[src/rtl/cond_unit.sv]
//==============================================================================
// Module   : cond_unit
// Brief    : Flags register plus branch-condition resolver for the t16q core.
//            Emits a one-deep registered redirect record {taken, pc} to fetch.
//            Optional statistics counters are built under COND_UNIT_STATS_EN.
// Revision : 1.0 - initial release
//==============================================================================
`default_nettype none

module cond_unit #(
    parameter int XLEN = 16
) (
    input  logic            clk,
    input  logic            rst_n,
    input  logic            flags_we,
    input  logic [3:0]      flags_in,
    input  logic            br_valid,
    output logic            br_ready,
    input  logic [3:0]      br_cond,
    input  logic [XLEN-1:0] br_target,
    input  logic [XLEN-1:0] br_next,
    input  logic            flush,
    output logic            redir_valid,
    input  logic            redir_ready,
    output logic            redir_taken,
    output logic [XLEN-1:0] redir_pc,
    output logic [3:0]      flags_q,
    output logic [15:0]     stat_branches,
    output logic [15:0]     stat_taken
);

    localparam logic [15:0] c_stat_max = 16'hFFFF;

    typedef enum logic [0:0] {
        ST_EMPTY = 1'b0,
        ST_FULL  = 1'b1
    } state_t;

    state_t             r_state;
    state_t             w_state_nxt;
    logic [3:0]         r_flags;
    logic [3:0]         w_flags_eff;
    logic               w_z;
    logic               w_c;
    logic               w_n;
    logic               w_v;
    logic               w_lt;
    logic [7:0]         w_base;
    logic               w_cond_true;
    logic               w_accept;
    logic               r_taken;
    logic [XLEN-1:0]    r_pc;

    //--------------------------------------------------------------------------
    // Flags register with same-cycle forwarding to the resolver
    //--------------------------------------------------------------------------
    always_ff @(posedge clk or negedge rst_n) begin
        if (!rst_n) begin
            r_flags <= 4'b0000;
        end else if (flags_we) begin
            r_flags <= flags_in;
        end
    end

    assign w_flags_eff            = flags_we ? flags_in : r_flags;
    assign {w_z, w_c, w_n, w_v}   = w_flags_eff;
    assign w_lt                   = w_n ^ w_v;

    // Condition codes come in complementary pairs: the odd code is the
    // inverse of the even one, so resolve the even predicate and flip on LSB.
    assign w_base = {
        ~w_z & ~w_lt,   // 14 GT  / 15 LE
        w_lt,           // 12 LT  / 13 GE
        ~w_c & ~w_z,    // 10 GTU / 11 LEU
        w_v,            //  8 VS  /  9 VC
        w_n,            //  6 MI  /  7 PL
        w_c,            //  4 LTU /  5 GEU
        w_z,            //  2 EQ  /  3 NE
        1'b1            //  0 AL  /  1 NV
    };

    assign w_cond_true = w_base[br_cond[3:1]] ^ br_cond[0];

    //--------------------------------------------------------------------------
    // Handshake and output-record state machine
    //--------------------------------------------------------------------------
    assign redir_valid = (r_state == ST_FULL);
    assign br_ready    = ~flush & (~redir_valid | redir_ready);
    assign w_accept    = br_valid & br_ready;

    always_ff @(posedge clk or negedge rst_n) begin
        if (!rst_n) begin
            r_state <= ST_EMPTY;
        end else begin
            r_state <= w_state_nxt;
        end
    end

    always_comb begin
        w_state_nxt = r_state;
        case (r_state)
            ST_EMPTY: begin
                if (w_accept) begin
                    w_state_nxt = ST_FULL;
                end
            end
            ST_FULL: begin
                if (!w_accept && redir_ready) begin
                    w_state_nxt = ST_EMPTY;
                end
            end
            default: w_state_nxt = ST_EMPTY;
        endcase
        // Flush wins over both consumption and acceptance.
        if (flush) begin
            w_state_nxt = ST_EMPTY;
        end
    end

    // The record is captured only at acceptance, so later flag writes or
    // stalls cannot disturb a resolved redirect.
    always_ff @(posedge clk or negedge rst_n) begin
        if (!rst_n) begin
            r_taken <= 1'b0;
            r_pc    <= '0;
        end else if (w_accept) begin
            r_taken <= w_cond_true;
            r_pc    <= w_cond_true ? br_target : br_next;
        end
    end

    assign redir_taken = r_taken;
    assign redir_pc    = r_pc;
    assign flags_q     = r_flags;

    //--------------------------------------------------------------------------
    // Saturating statistics counters (cleared by reset only)
    //--------------------------------------------------------------------------
`ifdef COND_UNIT_STATS_EN
    logic [15:0] r_stat_branches;
    logic [15:0] r_stat_taken;

    always_ff @(posedge clk or negedge rst_n) begin
        if (!rst_n) begin
            r_stat_branches <= 16'h0000;
            r_stat_taken    <= 16'h0000;
        end else if (w_accept) begin
            if (r_stat_branches != c_stat_max) begin
                r_stat_branches <= r_stat_branches + 16'h0001;
            end
            if (w_cond_true && (r_stat_taken != c_stat_max)) begin
                r_stat_taken <= r_stat_taken + 16'h0001;
            end
        end
    end

    assign stat_branches = r_stat_branches;
    assign stat_taken    = r_stat_taken;
`else
    logic w_unused_stats;
    assign w_unused_stats = &c_stat_max;
    assign stat_branches  = 16'h0000;
    assign stat_taken     = 16'h0000;
`endif

endmodule

`default_nettype wire

[config.mk]
export PLATFORM = asap7
export DESIGN_NAME = cond_unit
export DESIGN_NICKNAME = d
export VERILOG_FILES = /design/src/rtl/cond_unit.sv
export SDC_FILE = /design/constraint.sdc
export NUM_CORES = 1
export LEC_CHECK = 0
export BUFFER_PORTS_ARGS = -buffer_cell BUFx2_ASAP7_75t_R
export CORE_ASPECT_RATIO = 0.6
export CORE_UTILIZATION = 54
export CORNER = TC
export CTS_BUF_LIST = BUFx16f_ASAP7_75t_R
export CTS_CLUSTER_DIAMETER = 40
export CTS_CLUSTER_SIZE = 25
export DETAILED_ROUTE_END_ITERATION = 10
export PLACE_DENSITY = 0.87
export SKIP_CTS_REPAIR_TIMING = 1
export SLEW_MARGIN = 15
export SYNTH_ARGS = -nofsm -noshare
export SYNTH_HDL_FRONTEND = slang
export SYNTH_SLANG_ARGS = --single-unit
[constraint.sdc]
# times in ps, capacitances in fF
create_clock -name clk -period 560 [get_ports clk]
set_clock_uncertainty 5 [all_clocks]
set_input_delay 28 -clock clk [delete_from_list [all_inputs] [get_ports clk]]
set_output_delay 28 -clock clk [all_outputs]
set_load 3 [all_outputs]
==> run_results.csv, run 1 <==
group,metric,value,unit
outcome,status,"complete, but fails checks",
outcome,failed_checks,"hold timing",
finish,multiInputGateArea,16.3,um^2
global_routing,grt_overflow,0,
floorplanning,ios,101,
finish,ff_latch_area,8.34,um^2
worst_setup_path,cp.required,566,ps
timing,finalSetupViolCount,0,
synthesis,yosysSeqAreaShare,26.1,%
timing,slew_headroom,35.1,%
finish,fill_cells,331,
timing,tightestPinTransition,208,ps
finish,nets,409,
worst_setup_path,crit_type,"reg -> reg",
synthesis,syn_avg_cell_area,0.110,um^2
finish,final_common_cell,"BUFx2",
synthesis,synth_warnings,1,
timing,slew_viol_final,0,
clock_tree,path_clk_slew,11,ps
finish,layout-drive-gt1-share,28.5,%
place,io_buffers,68,
clock_tree,cts_root_buffer,"BUFx16f",
floorplanning,core,56.0,um^2
pwr,power_frac_comb,36.8,%
clock_tree,cts.path.max_buffers,2,
global_routing,grt_pass1_wl,1.09,mm
worst_setup_path,start_kind,"flop",
pwr,p_per_area,5000,nW/um^2
finish,diodes,0,
floorplanning,start_util,57.0,%
synthesis,yosysUniqueCellTypes,28,
synthesis,syn_area,31.9,um^2
route,vias,2628,
route,viasPerCell,6.50,
job,drv_cap,0,
finish,syn2layout_area_growth,16.7,%
pwr,leakagePower,26.2,nW
global_routing,grt_pass1_vias,2525,
timing,clock.fmax,2620,MHz
route,drt_pass1_iterations,4,
route,wire_per_inst,1.68,um
clock_tree,clkSinkCount,22,
pwr,totalPowerFinal,0.186,mW
pwr,sw_frac_of_total,36.3,%
timing,fin_setup_tns,0,ps
route,post-route-drc-count,0,
finish,fin_cells,404,
place,dpl.hpwl,520,um
clock_tree,numCtsBuffers,3,
timing,fin_crit_sh,68.3,%
hold_path,hold_path.class,"in -> async",
pwr,seqPwrFrac,33.2,%
global_routing,grt_usage,8.91,%
timing,hold_viol,2,
timing,min_period,382,ps
pwr,power.switching,0.0676,mW
floorplanning,die_w,11.9,um
clock_tree,htree_levels,1,
place,gp_congestion,0.562,
synthesis,yosys_register_bits,22,
route,ant_nets,0,
floorplanning,fp.dieH,7.96,um
timing,hold_ws,-2.01,ps
clock_tree,clock_latency,36,ps
pwr,ir_worst_vdd,2770,uV
worst_setup_path,path_max_fanout,34,
global_routing,grt_max_degree,50,
floorplanning,rows,21,
worst_setup_path,endpoint_kind,"flop",
pwr,pwr-share-clk,30.0,%
route,dr.first_iter.drc_count,46,
floorplanning,fp.dieArea,94.9,um^2
clock_tree,cts_tree,"done",
timing,rsz0062_at_grt,"no",
route,wirelength,678,um
synthesis,syn_inst,290,
pwr,power.internal,0.119,mW
finish,layout_common_cells,"68 x BUFx2, 64 x INVx1, 50 x OR3x1, 32 x TIELOx1",
place,dp.cells,400,
worst_setup_path,crit_arrival,388,ps
-- logic make-up (layout without fill, tap and decap cells) --
family | count (synthesis) | in the layout | synth area share [%]
buffers and inverters | 118 | 138 | 22.5
AND/OR/NAND/NOR | 91 | 91 | 25.5
AO/OA/AOI/OAI | 57 | 57 | 25.7
flip-flops | 22 | 22 | 26.1
other | 2 | 54 | 0.274
-- cell usage after synthesis (all sizes together) --
master / n / area [um^2]
OA211: 17 / 1.98
OA31: 1 / 0.219
OR3: 50 / 4.37
OR4: 2 / 0.204
AO21: 1 / 0.0875
TIEHI: 1 / 0.0437
AOI21: 1 / 0.117
DFFASRHQN: 22 / 8.34
NAND2: 3 / 0.262
AND4: 2 / 0.204
NOR2: 6 / 0.525
BUF: 54 / 4.37
OR2: 3 / 0.262
AOI22: 16 / 2.33
INV: 64 / 2.80
OR5: 2 / 0.233
AND2: 5 / 0.496
OA21: 3 / 0.306
AOI211: 16 / 2.80
AND3: 18 / 1.57
TIELO: 1 / 0.0437
AOI221: 1 / 0.204
OAI22: 1 / 0.146
-- worst max-delay path, stage by stage, from the launching register on --
cell and delay [ps]:
DFFASRHQNx1 62, NOR2x1 24, OA21x2 28, OR5x1 43
OA211x2 91, OA211x2 77, AOI211x1 17
-- per-layer routing --
metal / GRT usage [%] / wire, um / up-vias
M1: - / - / 1031
M2: 18.8 / 212 / 1296
M3: 17.0 / 313 / 240
M4: 4.87 / 107 / 61
M5: 3.22 / 44 / 0
M6: 0 / 0 / 0
M7: 0 / 0 / -
-- power by group through the flow --
stage	logic, mW	registers, mW	clock network [mW]
finish	0.0686	0.0619	0.0560
floorplan	0.0553	0.0611	0
global placement	0.0678	0.0626	0
detailed placement	0.0686	0.0626	0
global route	0.0722	0.0626	0.0579
CTS	0.0688	0.0619	0.0563
-- worst paths after layout --
| kind | to | slack (ps) | from | cells after the start |
|---|---|---|---|---|
| worst max-delay path | redir_pc[7] | 178 | flags_q[0] | 6 |
| worst min-delay path | redir_pc[9] | -2 | rst_n | 1 |
| worst max register to register | redir_pc[7] | 178 | flags_q[0] | 6 |
| worst min register to register | redir_pc[15] | 58 | redir_pc[15] | 1 |
| max in group asynchronous | redir_pc[11] | 524 | rst_n | 1 |
| min in group clk | redir_valid | 12 | flush | 3 |
-- flip-flops by register name, summed over array words and instances (netlist names) --
register     flops
redir_valid      1
redir_taken      1
flags_q          4
redir_pc        16
-- through the flow --
step           hold slack, ps  setup slack [ps]  area [um^2]  utilization [%]
2_1_floorplan            1.84               249         34.2                -
3_3_place_gp             42.5               188         36.2             64.7
3_5_place_dp             41.7               181         36.2             64.7
4_1_cts                 0.734               182         37.3             66.5
5_1_grt                 0.780               168         37.3             66.5
6_report                -2.01               178         37.3             66.5
-- layout make-up --
cell class                      count  area share (%)
Tap cell                           42            3.29
Multi-Input combinational cell    148            43.8
Tie cell                           54            6.34
Timing Repair Buffer               70            13.9
Clock buffer                        3            2.58
Clock inverter                      1           0.156
Inverter                           64            7.51
Sequential cell                    22            22.4
Note: power is estimated with default switching activity, not from simulation.
==> run 2: changes to the inputs <==
--- a/config.mk
+++ b/config.mk
@@ -5,15 +5,16 @@
 export SDC_FILE = /design/constraint.sdc
 export NUM_CORES = 1
 export LEC_CHECK = 0
+export ABC_AREA = 1
 export BUFFER_PORTS_ARGS = -buffer_cell BUFx2_ASAP7_75t_R
 export CORE_ASPECT_RATIO = 0.6
-export CORE_UTILIZATION = 54
+export CORE_UTILIZATION = 42
 export CORNER = TC
 export CTS_BUF_LIST = BUFx16f_ASAP7_75t_R
 export CTS_CLUSTER_DIAMETER = 40
 export CTS_CLUSTER_SIZE = 25
 export DETAILED_ROUTE_END_ITERATION = 10
-export PLACE_DENSITY = 0.87
+export PLACE_DENSITY = 0.78
 export SKIP_CTS_REPAIR_TIMING = 1
 export SLEW_MARGIN = 15
 export SYNTH_ARGS = -nofsm -noshare
==> constraint.sdc (replaced) <==
# times in ps, capacitances in fF
create_clock -name clk -period 330 [get_ports clk]
set_clock_uncertainty 5 [all_clocks]
set_input_delay 16.5 -clock clk [delete_from_list [all_inputs] [get_ports clk]]
set_output_delay 16.5 -clock clk [all_outputs]
set_load 3 [all_outputs]
==> run_results.csv, run 2 <==
group,metric,value,unit
clock_tree,clock_latency,37,ps
worst_setup_path,crit_type,"reg -> reg",
clock_tree,cts_root_buffer,"BUFx16f",
synthesis,yosys_register_bits,22,
worst_setup_path,worstPathCellList,"NOR2x1, NOR2x1, NAND2x1, AOI21x1, OAI21x1, AOI21x1, XOR2x2, OAI21x1, OAI21x1",
timing,finalSetupViolCount,0,
synthesis,ys.flop_type,"DFFASRHQNx1",
timing,hold_viol,7,
pwr,ir_worst_vdd,5150,uV
floorplanning,fp.dieH,7.91,um
synthesis,syn_avg_cell_area,0.124,um^2
pwr,power_frac_comb,41.0,%
worst_setup_path,cp_top_family,"compound AO/OA/AOI/OAI gates",
pwr,p_per_area,9730,nW/um^2
route,drt_pass1_iterations,2,
clock_tree,clkSinkCount,22,
pwr,seqPwrFrac,29.7,%
global_routing,grt_max_degree,23,
worst_setup_path,timing.critical_path.slowest_stage_cell,"XOR2x2",
synthesis,post-synth-top-count-cell,"BUFx2",
job,drv_cap,0,
clock_tree,cts.path.max_buffers,2,
route,post-route-drc-count,0,
finish,layout-drive-gt1-share,37.6,%
floorplanning,ios,101,
synthesis,async_reset_ff_share,100,%
synthesis,synth_top_area_share,34.1,%
route,ant_nets,0,
place,io_buffers,68,
synthesis,syn_inst,197,
worst_setup_path,endpoint_kind,"flop",
pwr,leakagePower,21.1,nW
outcome,status,"complete, but fails checks",
route,dr.first_iter.drc_count,33,
global_routing,grt_pass1_wl,790,um
worst_setup_path,crit_top_cell,"OAI21x1",
synthesis,yosysUniqueCellTypes,21,
clock_tree,htree_levels,1,
pwr,power.internal,0.202,mW
synthesis,yosys-top-cells-count,"34 x BUFx2, 33 x OAI21x1, 28 x INVx1, 25 x NOR2x1, 22 x DFFASRHQNx1",
timing,tightestPinTransition,102,ps
global_routing,grt_overflow,0,
place,dpl.hpwl,431,um
global_routing,grt-busiest-layer,"M2",
floorplanning,rows,21,
synthesis,synth_warnings,1,
finish,syn2layout_area_growth,33.6,%
worst_setup_path,path_max_fanout,17,
timing,fin_setup_tns,0,ps
timing,hold_ws,-0.686,ps
clock_tree,cts_tree,"done",
finish,diodes,0,
timing,rsz0062_at_grt,"no",
finish,layout_common_cells,"89 x BUFx2, 33 x OAI21x1, 32 x TIELOx1, 28 x INVx1, 25 x NOR2x1",
synthesis,synth_area_leaders,"DFFASRHQNx1 34%, OAI21x1 16%, BUFx2 10%",
route,wire_per_inst,1.47,um
place,gp_congestion,0.546,
timing,slew_headroom,68.3,%
synthesis,yosysSeqAreaShare,34.1,%
timing,slew_viol_final,0,
pwr,power.switching,0.115,mW
clock_tree,numCtsBuffers,3,
clock_tree,path_clk_slew,11,ps
worst_setup_path,critical_path_buf_inv_count,0,
worst_setup_path,slowest_delay,73,ps
timing,fin_crit_sh,96.2,%
synthesis,yosys.area.top_type,"DFFASRHQNx1",
finish,final_area,32.6,um^2
route,viasPerCell,5.44,
route,wirelength,519,um
global_routing,m2_usage,14.7,%
floorplanning,core,55.4,um^2
global_routing,grtUsagem3,11.1,%
place,dpl-instance-area,29.5,um^2
outcome,failed_checks,"hold timing",
finish,nets,358,
worst_setup_path,cp.required,342,ps
timing,min_period,317,ps
route,vias,1921,
pwr,pwr-share-clk,29.3,%
global_routing,grt_usage,6.70,%
global_routing,grt_pass1_vias,1877,
worst_setup_path,start_kind,"flop",
finish,largest_reg_flops,16,
floorplanning,fp.dieArea,93.6,um^2
floorplanning,die_w,11.8,um
synthesis,syn_area,24.4,um^2
pwr,sw_frac_of_total,36.4,%
finish,final_common_cell,"BUFx2",
hold_path,hold_path.class,"in -> reg",
floorplanning,start_util,44.1,%
global_routing,globalRoutem4Util,4.08,%
worst_setup_path,crit_arrival,330,ps
timing,clock.fmax,3150,MHz
==> run 2: area by class of cell <==
cell class              instances  area [um^2]
clock buffers                   3        0.962
clock inverters                 1       0.0583
fillers                       314         22.8
inverters                      29         1.28
multi-input cells             105         11.1
flip-flops and latches         22         8.34
well taps                      42         1.22
tie cells                      54         2.36
repair buffers                 97         7.30
==> run 2: final timing paths <==
check / start / to / slack, ps / depth (start not counted)
setup reg to reg: flags_q[1] / redir_pc[7] / 13 / 9
hold reg to reg: redir_pc[5] / redir_pc[5] / 64 / 2
max in group asynchronous: rst_n / flags_q[0] / 290 / 2
setup / recovery: flags_q[1] / redir_pc[7] / 13 / 9
hold / removal: br_target[2] / redir_pc[2] / -0.7 / 3
min in group asynchronous: rst_n / redir_pc[0] / 1 / 2
==> run 2: worst reg2reg max path: cells and delay by family, from the launching register on <==
family | cells | stage delay [ps]
XOR/XNOR | 1 | 73
flip-flops | 1 | 70
AO/OA/AOI/OAI | 5 | 83
AND/OR/NAND/NOR | 3 | 67
==> run 2: routing by layer <==
metal / vias up / wire length [um]
M5: 0 / 56
M6: 0 / 0
M7: - / 0
M2: 958 / 184
M3: 148 / 207
M4: 61 / 70
M1: 754 / -
==> run 2: kinds of logic after synthesis <==
family | count (synthesis) | synth area share [%]
xor+xnor | 2 | 1.31
compound gates | 60 | 26.9
simple gates | 43 | 17.2
flops | 22 | 34.1
other cells | 2 | 0.358
buf+inv | 68 | 20.1
==> run 2: power by group through the flow <==
stage,clock network [mW],registers (mW),logic [mW]
after floorplan,0,0.0939,0.0993
after global placement,0,0.0954,0.119
after detailed placement,0,0.0955,0.120
after CTS,0.0940,0.0944,0.121
after global routing,0.0962,0.0951,0.137
final,0.0930,0.0942,0.130
==> run 2: through the flow <==
step / hold WS (ps) / cells / utilization, % / power [mW] / worst slack [ps]
2_1_floorplan: -9.66 / 249 / - / 0.193 / 31.2
3_3_place_gp: 29.0 / 323 / 53.3 / 0.215 / 7.26
3_5_place_dp: 28.5 / 323 / 53.3 / 0.216 / 1.61
4_1_cts: -11.9 / 327 / 55.1 / 0.309 / 6.18
5_1_grt: -0.103 / 353 / 58.9 / 0.328 / 1.66
6_report: -0.686 / 353 / 58.9 / 0.317 / 12.6
==> run 3: changes to the inputs <==
--- a/config.mk
+++ b/config.mk
@@ -7,14 +7,16 @@
 export LEC_CHECK = 0
 export ABC_AREA = 1
 export BUFFER_PORTS_ARGS = -buffer_cell BUFx2_ASAP7_75t_R
+export CELL_PAD_IN_SITES_DETAIL_PLACEMENT = 1
+export CELL_PAD_IN_SITES_GLOBAL_PLACEMENT = 2
 export CORE_ASPECT_RATIO = 0.6
-export CORE_UTILIZATION = 42
+export CORE_UTILIZATION = 24
 export CORNER = TC
 export CTS_BUF_LIST = BUFx16f_ASAP7_75t_R
 export CTS_CLUSTER_DIAMETER = 40
 export CTS_CLUSTER_SIZE = 25
 export DETAILED_ROUTE_END_ITERATION = 10
-export PLACE_DENSITY = 0.78
+export PLACE_DENSITY_LB_ADDON = 0.1
 export SKIP_CTS_REPAIR_TIMING = 1
 export SLEW_MARGIN = 15
 export SYNTH_ARGS = -nofsm -noshare
==> run_results.csv, run 3 (synthesis results as in run 2) <==
group,metric,value,unit
worst_setup_path,crit_arrival,327,ps
finish,diodes,0,
pwr,sw_frac_of_total,36.7,%
global_routing,grt_pass1_wl,941,um
worst_setup_path,endpoint_kind,"flop",
global_routing,grt_max_degree,23,
place,dpl.hpwl,513,um
timing,clock.fmax,3220,MHz
timing,min_period,311,ps
place,gp_congestion,0.554,
clock_tree,htree_levels,1,
finish,layout-drive-gt1-share,39.2,%
job,drv_cap,0,
route,viasPerCell,5.10,
pwr,leakagePower,21.8,nW
floorplanning,core,98.0,um^2
global_routing,grtUsagem3,7.58,%
clock_tree,clock_latency,37,ps
place,io_buffers,68,
worst_setup_path,cp.required,346,ps
floorplanning,fp.dieH,9.81,um
worst_setup_path,crit_top_cell,"NOR2x1",
floorplanning,die_w,15.0,um
finish,final_common_cell,"BUFx2",
hold_path,hold_path.class,"in -> reg",
outcome,status,"complete, but fails checks",
pwr,seqPwrFrac,29.0,%
floorplanning,rows,28,
clock_tree,cts_root_buffer,"BUFx16f",
timing,slew_viol_final,0,
route,ant_nets,0,
pwr,power.internal,0.204,mW
floorplanning,fp.dieArea,147,um^2
worst_setup_path,path_max_fanout,5,
global_routing,grt_pass1_vias,1908,
route,wirelength,618,um
pwr,p_per_area,9570,nW/um^2
pwr,ir_worst_vdd,2530,uV
timing,tightestPinTransition,106,ps
timing,fin_crit_sh,94.2,%
finish,final_core_utilization,34.4,%
clock_tree,clkSinkCount,22,
worst_setup_path,start_kind,"flop",
global_routing,m2_usage,12.0,%
route,post-route-drc-count,0,
global_routing,grt_usage,5.06,%
floorplanning,ios,101,
finish,syn2layout_area_growth,38.1,%
global_routing,grt_overflow,0,
outcome,failed_checks,"hold timing",
clock_tree,cts.path.max_buffers,2,
global_routing,grt-busiest-layer,"M2",
pwr,power_frac_comb,41.7,%
route,wire_per_inst,1.65,um
global_routing,globalRoutem4Util,2.94,%
route,drt_pass1_iterations,2,
floorplanning,start_util,24.9,%
pwr,totalPowerFinal,0.323,mW
timing,rsz0062_at_grt,"no",
clock_tree,cts_tree,"done",
finish,fin_cells,375,
timing,hold_viol,2,
worst_setup_path,timing.critical_path.slowest_stage_cell,"DFFASRHQNx1",
pwr,power.switching,0.118,mW
route,vias,1913,
timing,slew_headroom,66.8,%
pwr,pwr-share-clk,29.3,%
worst_setup_path,worstPathCellList,"NOR2x1, NOR2x1, NAND2x1, AOI21x1, OAI21x1, AOI21x1, XOR2x2, BUFx6f, NOR2x1, OAI21x1, BUFx2",
finish,largest_reg_flops,16,
worst_setup_path,slowest_delay,63,ps
clock_tree,numCtsBuffers,3,
timing,hold_ws,-1.58,ps
timing,fin_setup_tns,0,ps
worst_setup_path,crit_type,"reg -> reg",
route,dr.first_iter.drc_count,37,
finish,nets,366,
timing,finalSetupViolCount,0,
place,dp.cells,341,
clock_tree,path_clk_slew,11,ps
finish,layout_common_cells,"98 x BUFx2, 33 x OAI21x1, 32 x TIELOx1, 28 x INVx1, 25 x NOR2x1",
==> run 3: per-stage QoR <==
step                      cell area, um^2  setup WS [ps]
final                                33.7           19.1
after global routing                 33.7           4.06
after CTS                            31.5           26.8
after detailed placement             30.5           15.3
after global placement               30.5           16.5
after floorplan                      26.7           31.2
==> run 3: area by class of cell <==
class | count | area [um^2]
fillers | 639 | 64.3
inverters | 29 | 1.28
multi-input cells | 105 | 11.1
clock buffers | 3 | 0.962
flip-flops and latches | 22 | 8.34
clock inverters | 1 | 0.0583
well taps | 56 | 1.63
tie cells | 54 | 2.36
repair buffers | 105 | 7.99
==> run 3: final timing paths <==
kind                               from            to  slack [ps]  depth (start not counted)
min in group asynchronous         rst_n   redir_valid           4                          2
setup / recovery             flags_q[1]   redir_pc[2]          19                         11
setup reg to reg             flags_q[1]   redir_pc[2]          19                         11
hold reg to reg             redir_pc[8]   redir_pc[8]          64                          2
hold / removal             br_target[1]   redir_pc[1]          -2                          3
max in group asynchronous         rst_n  redir_pc[12]         291                          2
==> run 3: worst max-delay path: cells and delay by family, from the launching register on <==
kind	cells	cell delay, ps
compound gates	4	54
xor+xnor	1	48
buf+inv	2	44
flops	1	63
simple gates	4	78
==> run 3: per-layer routing <==
layer,wire (um),up-vias
M7,0,-
M6,0,0
M5,49,0
M4,68,63
M3,239,120
M2,261,960
M1,-,770
==> run 3: power groups by stage <==
stage                     Clock (mW)  Sequential [mW]  Combinational (mW)
after detailed placement           0           0.0950               0.129
final                         0.0946           0.0937               0.134
after CTS                     0.0968           0.0938               0.130
after global placement             0           0.0950               0.130
after global routing          0.0992           0.0945               0.142
after floorplan                    0           0.0939              0.0993
